## src/rtl/uart_pkg.sv

```systemverilog
`default_nettype none
// ----------------------------------------------------------------------------
// uart_pkg : shared UART types and constants (receiver state encoding)
// Revision : 1.0
// ----------------------------------------------------------------------------
package uart_pkg;

    localparam int UART_DATA_BITS = 8;

    typedef enum logic [2:0] {
        RX_IDLE      = 3'd0,
        RX_START     = 3'd1,
        RX_DATA      = 3'd2,
        RX_PARITY    = 3'd3,
        RX_STOP      = 3'd4,
        RX_WAIT_IDLE = 3'd5
    } uart_rx_state_e;

endpackage
`default_nettype wire

```

## src/rtl/sync_2ff.sv

```systemverilog
`default_nettype none
// ----------------------------------------------------------------------------
// sync_2ff : two-flop synchronizer with a configurable reset value
// Revision : 1.0
// ----------------------------------------------------------------------------
module sync_2ff #(
    parameter int               WIDTH     = 1,
    parameter logic [WIDTH-1:0] RESET_VAL = '0
) (
    input  logic             clk_i,
    input  logic             rst_ni,
    input  logic [WIDTH-1:0] d_i,
    output logic [WIDTH-1:0] q_o
);

    logic [WIDTH-1:0] meta_q;
    logic [WIDTH-1:0] sync_q;

    always_ff @(posedge clk_i or negedge rst_ni) begin
        if (!rst_ni) begin
            meta_q <= RESET_VAL;
            sync_q <= RESET_VAL;
        end else begin
            meta_q <= d_i;
            sync_q <= meta_q;
        end
    end

    assign q_o = sync_q;

endmodule
`default_nettype wire

```

## src/rtl/uart_rx.sv

```systemverilog
`default_nettype none
// ----------------------------------------------------------------------------
// uart_rx : 8N1/8E1 receiver, mid-bit sampling, framing and parity flags
// Revision : 1.0
// ----------------------------------------------------------------------------
module uart_rx
    import uart_pkg::*;
#(
    parameter int CLKS_PER_BIT = 16,
    parameter bit PARITY_EN    = 1'b0
) (
    input  logic                      input_clk,
    input  logic                      nreset,
    input  logic                      rx,
    output logic [UART_DATA_BITS-1:0] rx_data,
    output logic                      rx_valid,
    output logic                      frame_err,
    output logic                      parity_err,
    output logic                      busy
);

    localparam int                 CNT_W     = $clog2(CLKS_PER_BIT);
    localparam logic [CNT_W-1:0]   HALF_LAST = CNT_W'(CLKS_PER_BIT / 2 - 1);
    localparam logic [CNT_W-1:0]   BIT_LAST  = CNT_W'(CLKS_PER_BIT - 1);
    localparam logic [2:0]         IDX_LAST  = 3'(UART_DATA_BITS - 1);

    generate
        if ((CLKS_PER_BIT < 4) || (CLKS_PER_BIT % 2 != 0)) begin : g_bad_clks_per_bit
            $error("uart_rx: CLKS_PER_BIT must be even and >= 4");
        end
    endgenerate

    uart_rx_state_e              state_q, state_d;
    logic [CNT_W-1:0]            cnt_q, cnt_d;
    logic [2:0]                  bit_idx_q, bit_idx_d;
    logic [UART_DATA_BITS-1:0]   shift_q, shift_d;
    logic [UART_DATA_BITS-1:0]   data_q, data_d;
    logic                        perr_seen_q, perr_seen_d;
    logic                        valid_q, valid_d;
    logic                        ferr_q, ferr_d;
    logic                        perr_q, perr_d;
    logic                        rx_s;
    logic                        bit_done;

    sync_2ff #(
        .WIDTH     (1),
        .RESET_VAL (1'b1)
    ) u_sync (
        .clk_i  (input_clk),
        .rst_ni (nreset),
        .d_i    (rx),
        .q_o    (rx_s)
    );

    always_ff @(posedge input_clk or negedge nreset) begin
        if (!nreset) begin
            state_q     <= RX_IDLE;
            cnt_q       <= '0;
            bit_idx_q   <= '0;
            shift_q     <= '0;
            data_q      <= '0;
            perr_seen_q <= 1'b0;
            valid_q     <= 1'b0;
            ferr_q      <= 1'b0;
            perr_q      <= 1'b0;
        end else begin
            state_q     <= state_d;
            cnt_q       <= cnt_d;
            bit_idx_q   <= bit_idx_d;
            shift_q     <= shift_d;
            data_q      <= data_d;
            perr_seen_q <= perr_seen_d;
            valid_q     <= valid_d;
            ferr_q      <= ferr_d;
            perr_q      <= perr_d;
        end
    end

    assign bit_done = (cnt_q == BIT_LAST);

    always_comb begin
        state_d     = state_q;
        cnt_d       = cnt_q;
        bit_idx_d   = bit_idx_q;
        shift_d     = shift_q;
        data_d      = data_q;
        perr_seen_d = perr_seen_q;
        valid_d     = 1'b0;
        ferr_d      = 1'b0;
        perr_d      = 1'b0;

        case (state_q)
            RX_IDLE: begin
                if (!rx_s) begin
                    state_d = RX_START;
                    cnt_d   = '0;
                end
            end
            RX_START: begin
                if (cnt_q == HALF_LAST) begin
                    if (rx_s) begin
                        state_d = RX_IDLE;
                    end else begin
                        state_d     = RX_DATA;
                        cnt_d       = '0;
                        bit_idx_d   = '0;
                        perr_seen_d = 1'b0;
                    end
                end else begin
                    cnt_d = cnt_q + 1'b1;
                end
            end
            RX_DATA: begin
                if (bit_done) begin
                    shift_d[bit_idx_q] = rx_s;
                    cnt_d              = '0;
                    if (bit_idx_q == IDX_LAST) begin
                        if (PARITY_EN) state_d = RX_PARITY;
                        else           state_d = RX_STOP;
                    end else begin
                        bit_idx_d = bit_idx_q + 1'b1;
                    end
                end else begin
                    cnt_d = cnt_q + 1'b1;
                end
            end
            RX_PARITY: begin
                if (bit_done) begin
                    // Even parity: data bits plus parity bit must XOR to zero.
                    perr_seen_d = (^shift_q) ^ rx_s;
                    cnt_d       = '0;
                    state_d     = RX_STOP;
                end else begin
                    cnt_d = cnt_q + 1'b1;
                end
            end
            RX_STOP: begin
                if (bit_done) begin
                    cnt_d = '0;
                    if (rx_s) begin
                        state_d = RX_IDLE;
                        if (perr_seen_q) begin
                            perr_d = 1'b1;
                        end else begin
                            valid_d = 1'b1;
                            data_d  = shift_q;
                        end
                    end else begin
                        // A low stop bit outranks any parity mismatch.
                        ferr_d  = 1'b1;
                        state_d = RX_WAIT_IDLE;
                    end
                end else begin
                    cnt_d = cnt_q + 1'b1;
                end
            end
            RX_WAIT_IDLE: begin
                if (rx_s) state_d = RX_IDLE;
            end
            default: state_d = RX_IDLE;
        endcase
    end

    always_comb begin
        busy       = (state_q != RX_IDLE);
        rx_data    = data_q;
        rx_valid   = valid_q;
        frame_err  = ferr_q;
        parity_err = perr_q;
    end

endmodule
`default_nettype wire

```

## config.mk

```make
export PLATFORM = ihp-sg13g2
export DESIGN_NAME = uart_rx
export DESIGN_NICKNAME = d
export VERILOG_FILES = /design/src/rtl/uart_pkg.sv /design/src/rtl/sync_2ff.sv /design/src/rtl/uart_rx.sv
export SDC_FILE = /design/constraint.sdc
export NUM_CORES = 1
export LEC_CHECK = 0
export BUFFER_PORTS_ARGS = -buffer_cell sg13g2_buf_2
export CORE_ASPECT_RATIO = 1.5
export CORE_MARGIN = 17
export CORE_UTILIZATION = 35
export DETAILED_ROUTE_END_ITERATION = 7
export PLACE_DENSITY_LB_ADDON = 0.08
export SYNTH_ARGS = -nofsm -noshare
export SYNTH_HDL_FRONTEND = slang
export SYNTH_SLANG_ARGS = --single-unit
```

## constraint.sdc

```tcl
create_clock -name input_clk -period 1.1 [get_ports input_clk]
set_input_delay 0.22 -clock input_clk [delete_from_list [all_inputs] [get_ports input_clk]]
set_output_delay 0.22 -clock input_clk [all_outputs]
set_load 0.005 [all_outputs]
```

==> results of run 1 <==
worst max path at each step:
stage               cells past startpoint              startpoint                      end  slack [ps]
finish                                  5  state_q[1]$_DFFE_PN0P_                     busy          30
global route                            6    cnt_q[2]$_DFFE_PN0P_   state_q[1]$_DFFE_PN0P_         -40
CTS                                     5  state_q[1]$_DFFE_PN0P_                     busy           5
detailed placement                      6    u_sync.q_o$_DFF_PN1_  perr_seen_q$_DFFE_PN0P_           1
global placement                        6    u_sync.q_o$_DFF_PN1_  perr_seen_q$_DFFE_PN0P_         -30
floorplan                               6    cnt_q[0]$_DFFE_PN0P_   rx_data[3]$_DFFE_PN0P_          80
layer usage:
metal	vias to the layer above	share of wire
Metal1	765	-
Metal4	2	0.024
Metal3	37	0.38
Metal2	677	0.59
Metal5	-	0.00069
repair_timing:
item,4_1_cts,5_1_grt
pin swaps,1,14
gates cloned,0,0
setup endpoints to repair,3,23
setup buffers,0,12
gates resized for setup,8,9
layout make-up:
type,count,area (sq um)
clock buffers,9,130.6
inverters,8,43.55
flip-flops and latches,32,1579
fillers,526,4650
repair buffers,69,600.6
multi-input cells,123,1363
per-stage QoR:
stage | total power [mW] | setup TNS [ps] | setup WS [ps]
floorplan | 2.523 | 0 | 83.07
global placement | 2.799 | -47.83 | -29.41
detailed placement | 2.798 | 0 | 1.289
CTS | 3.450 | 0 | 5.266
global route | 3.739 | -339.4 | -42.23
finish | 3.548 | 0 | 30.81
cell families after synthesis:
kind of cell    after synthesis  synth area share
flops                        32            0.5056
xor+xnor                      9           0.04213
compound gates               30           0.09476
mux                          15           0.08777
buf+inv                      16           0.05618
simple gates                 69            0.2136
flip-flops by register name (all words and copies together), names as in the netlist:
signal and flops:
frame_err 1, perr_seen_q 1, state_q 3, rx_valid 1
cnt_q 4, bit_idx_q 3, parity_err 1, u_sync.q_o 1
rx_data 8, u_sync.meta_q 1, shift_q 8
where the power goes:
part	total [mW]	switching (mW)	internal, mW
clock network	0.565	0.266	0.298
logic	1.15	0.598	0.548
registers	1.84	0.0737	1.76
total	3.55	0.938	2.61
cell usage after synthesis:
| master | number | area [sq um] |
|---|---|---|
| nor2b_1 | 6 | 54.43 |
| and4_2 | 1 | 16.33 |
| nor3_2 | 3 | 48.99 |
| xnor2_1 | 8 | 116.1 |
| buf_8 | 3 | 70.76 |
| buf_4 | 3 | 43.55 |
| inv_1 | 8 | 43.55 |
| dfrbpq_1 | 32 | 1568 |
| xor2_1 | 1 | 14.52 |
| nor2_2 | 4 | 43.55 |
| nor4_1 | 2 | 21.77 |
| nand2b_1 | 3 | 27.22 |
| mux2_1 | 15 | 272.2 |
| nand2_1 | 17 | 123.4 |
| a21oi_1 | 6 | 54.43 |
| and4_1 | 1 | 14.52 |
| a221oi_1 | 1 | 14.52 |
| and3_1 | 1 | 12.70 |
| and2_1 | 2 | 18.14 |
| nor3_1 | 6 | 54.43 |
| buf_2 | 1 | 9.072 |
| a22oi_1 | 3 | 32.55 |
| nand4_1 | 2 | 21.77 |
| nand3b_1 | 1 | 12.70 |
| nor4_2 | 1 | 21.77 |
| nand2b_2 | 1 | 14.52 |
| buf_1 | 1 | 7.258 |
| a21o_1 | 3 | 38.10 |
| nand3_1 | 8 | 72.58 |
| or2_1 | 3 | 27.22 |
| nor2_1 | 6 | 43.55 |
| nor2b_2 | 1 | 12.70 |
| o21ai_1 | 17 | 154.2 |
cell usage in the layout (no fill, tap or decap), types with 2 or more instances in the layout:
cell,n
a22oi_1,3
nor4_1,2
nor3_1,6
a21o_1,3
xnor2_1,8
buf_1,47
nor2_1,6
inv_1,8
buf_8,3
o21ai_1,17
buf_2,16
nand4_1,2
nand2_1,16
or2_1,3
nand2b_1,3
dfrbpq_2,6
a21oi_1,6
buf_4,12
nor3_2,3
mux2_1,15
nand3_1,8
and2_1,2
dfrbpq_1,26
nor2b_1,6
nor2_2,4
==> flow_summary.toml, run 1 <==
[run_status]
outcome = "finished clean"

[global_route]
grt-ovfl-total = 0
use_metal4 = 0
grt_pass1_wl_um = 9086
grt_pass1_vias = 1430
use_metal3 = 0.06607
antenna_found_initial = 0
metal2_usage = 0.1500
grtUsageTotal = 0.05114
grt_start_max_net_pins = 9
grt_busiest_layer = "Metal2"

[floorplan]
die-area_sq_um = 16550
num_rows = 29
nWellTaps = 0
initial_core_util = 0.3706
die_y_um = 149.3
core-area_sq_um = 8366
ioPinCount = 15
chipWidth_um = 110.9

[detailed_routing]
wl_metal2_um = 3420
wl_metal4_um = 138
num_vias = 1481
drcViolationCount = 0
wl_per_cell_um = 23.90
vias_per_cell = 6.145
dr.pass1.iters = 4
routed_wl_um = 5760
ant_nets = 0
detail_route.iter0.violations = 104
wl_metal3_um = 2196

[worst_setup_path]
cp.arrival_ps = 850
r2r_cells = 6
crit_type = "reg2out"
critPathMaxFanout = 7
ff2ff_setup_slack_ps = 40
cp_common_cell = "buf_8"
start_kind = "register"
rr_endpoint = "state_q[1]$_DFFE_PN0P_"
critPathRequiredTime_ps = 880
cp_cell_sequence = "buf_8 -> nor2_2 -> buf_8 -> nand2_2 -> buf_2"
cp_top_family = "buffers and inverters"
cp_slowest_stage_delay_ps = 210
end_kind = "output port"
slowest_stage = "dfrbpq_2"
r2r-start = "cnt_q[2]$_DFFE_PN0P_"
crit_buf_inv = 3

[timing]
fin_crit_ps = 1069
slew_viol_final = 0
post-route-period-util = 0.9720
clock_skew_ps = 4.557
finalSetupViolCount = 0
relSlewSlack = 0.9105
drv_fanout = 0
rsz0062_at_grt = "true"
max_freq_mhz = 935.3
whs_ps = 100.5
hold_viol = 0
tightest_slew_ps = 224.5

[cts]
cts_max_path_buffers = 2
clock_sinks = 32
cts.clk_slew.worst_paths_ps = 40
htree_levels = 3
insertion_delay_ps = 220
hold_buffers = 0
root_buffer = "buf_4"
cts_tree = "built"
cts_buffers = 9

[cells_and_area]
fin_nets = 246
fin_cells = 241
layout-drive-gt1-share = 0.2033
finish.utilization = 0.4442
area_delta_synth_final_pct = 19.84
final_area_sq_um = 3716
antenna_cells = 0

[job]
drv_cap = 0

[power]
power.leakage_nw = 305.4
vdd_drop_max_v = 0.01452
powerDensity_nw_per_um2 = 954.8

[hold_path]
min_to = "u_sync.meta_q$_DFF_PN1_"
hold_path_class = "in2reg"
worstHoldStart = "rx"
hold_depth = 2

[synth]
yosysWarnings = 1
synth_nets = 174
ys_seq_elements = 32
ys_seq_area_frac = 0.5056
netlist_instances = 171
synthDistinctLibCells = 33
avgSynthCellArea_sq_um = 18.13
synth_area_sq_um = 3101

[placed_design]
gp_congestion = 0.4469
hpwl_um = 4320
place_area_sq_um = 3429
port-buffer-count = 14
dp_cells = 220
Power figures use the tool's default switching activity.
==> inputs of run 2 (changes only) <==
--- a/config.mk
+++ b/config.mk
@@ -6,7 +6,6 @@
 export NUM_CORES = 1
 export LEC_CHECK = 0
 export BUFFER_PORTS_ARGS = -buffer_cell sg13g2_buf_2
-export CORE_ASPECT_RATIO = 1.5
 export CORE_MARGIN = 17
 export CORE_UTILIZATION = 35
 export DETAILED_ROUTE_END_ITERATION = 7
==> flow_summary.toml, run 2 (same netlist as run 1, synthesis figures left out) <==
[timing]
hold_viol = 0
finalSetupViolCount = 0
setup_tns_ps = 0
fin_ws_ps = 6.725
post-route-period-util = 0.9939
clock_skew_ps = 7.103
slew_viol_final = 0
rsz0062_at_grt = "true"
max_freq_mhz = 914.7
relSlewSlack = 0.9325
drv_fanout = 0
tightest_slew_ps = 169.2
whs_ps = 105.9
fin_crit_ps = 1093

[worst_setup_path]
rr_endpoint = "state_q[2]$_DFFE_PN0P_"
critPathRequiredTime_ps = 880
crit_type = "reg2out"
critPathMaxFanout = 7
end_kind = "output port"
r2r_cells = 7
cp.arrival_ps = 870
r2r-start = "cnt_q[0]$_DFFE_PN0P_"
ff2ff_setup_slack_ps = 20
start_kind = "register"

[power]
p_seq_frac = 0.518
switching_share = 0.2728
p_total_mw = 3.603
p_int_mw = 2.620
p_clk_frac = 0.160
vdd_drop_max_v = 0.006236
powerDensity_nw_per_um2 = 948.9
p_comb_frac = 0.321
power.leakage_nw = 308.1
p_switching_mw = 0.9831

[floorplan]
die-area_sq_um = 16420
initial_core_util = 0.3652
num_rows = 24
ioPinCount = 15
chipWidth_um = 128.1
nWellTaps = 0
die_y_um = 128.1
core-area_sq_um = 8491

[detailed_routing]
ant_nets = 0
num_vias = 1498
wl_per_cell_um = 24.01
routed_wl_um = 5978
dr.pass1.iters = 4
detail_route.iter0.violations = 120
drcViolationCount = 0
vias_per_cell = 6.016

[run_status]
outcome = "finished clean"

[placed_design]
gp_congestion = 0.4505
place_ws_ps = -17.63
hpwl_um = 4302
place_area_sq_um = 3444
port-buffer-count = 14
dp_cells = 218

[cells_and_area]
finish.utilization = 0.4472
fin_cells = 249
multi_input_area_sq_um = 1383
final_area_sq_um = 3798
antenna_cells = 0
final.fill_count = 528
layout_common_cells = "buf_1, dfrbpq_1, buf_2"
final_common_cell = "buf_1"
fin_nets = 254
layout-drive-gt1-share = 0.2289
regArea_sq_um = 1582
area_delta_synth_final_pct = 22.47

[cts]
cts_tree = "built"
clock_sinks = 32
cts_max_path_buffers = 2
insertion_delay_ps = 220
cts_buffers = 9
root_buffer = "buf_4"
cts.clk_slew.worst_paths_ps = 40
htree_levels = 3
hold_buffers = 0

[job]
drv_cap = 0

[hold_path]
worstHoldStart = "rx"
min_to = "u_sync.meta_q$_DFF_PN1_"
hold_path_class = "in2reg"
hold_depth = 2

[global_route]
use_metal4 = 0.001450
grt-ovfl-total = 0
antenna_found_initial = 0
grtUsageTotal = 0.05209
grt_pass1_vias = 1515
grt_busiest_layer = "Metal2"
use_metal3 = 0.08066
metal2_usage = 0.1325
grt_start_max_net_pins = 9
grt_pass1_wl_um = 9172
[run 2: layout make-up]
cell class,count,share of cell area
sequential,32,0.4166
multi-input combinational,123,0.3641
timing repair buffer,77,0.1734
clock buffer,9,0.03440
inverter,8,0.01147
[run 2: worst max-delay path by stage]
stage / from / to / slack (ps) / cells past startpoint
global placement: u_sync.q_o$_DFF_PN1_ / perr_seen_q$_DFFE_PN0P_ / -20 / 6
global route: cnt_q[0]$_DFFE_PN0P_ / state_q[2]$_DFFE_PN0P_ / -60 / 7
CTS: state_q[1]$_DFFE_PN0P_ / busy / -20 / 5
floorplan: cnt_q[0]$_DFFE_PN0P_ / rx_data[3]$_DFFE_PN0P_ / 80 / 6
finish: state_q[1]$_DFFE_PN0P_ / busy / 7 / 5
detailed placement: state_q[1]$_DFFE_PN0P_ / state_q[1]$_DFFE_PN0P_ / -20 / 7
[run 2: timing repair]
| item | in CTS | in global routing |
|---|---|---|
| resized for setup | 10 | 8 |
| setup buffers | 2 | 20 |
| hold endpoints to repair | 0 | 0 |
| setup endpoints to repair | 11 | 25 |
| pin swaps | 2 | 14 |
[run 2: layer usage]
layer   part of all wire  wire [um]
Metal4             0.040        238
Metal5                 0          0
Metal2              0.53       3184
Metal3              0.43       2555
[run 2: critical path, cell delays in order, from the launching register on]
cell and delay (ps):
dfrbpq_2 210, buf_2 80, nor2_2 100, buf_8 110, nand2_2 60, buf_2 80
[run 2: power groups by stage]
stage	clock [mW]	sequential, mW	combinational, mW
floorplan	0	1.83	0.691
global placement	0	1.86	0.911
detailed placement	0	1.87	0.940
CTS	0.597	1.86	1.02
global route	0.640	1.88	1.27
finish	0.577	1.87	1.16
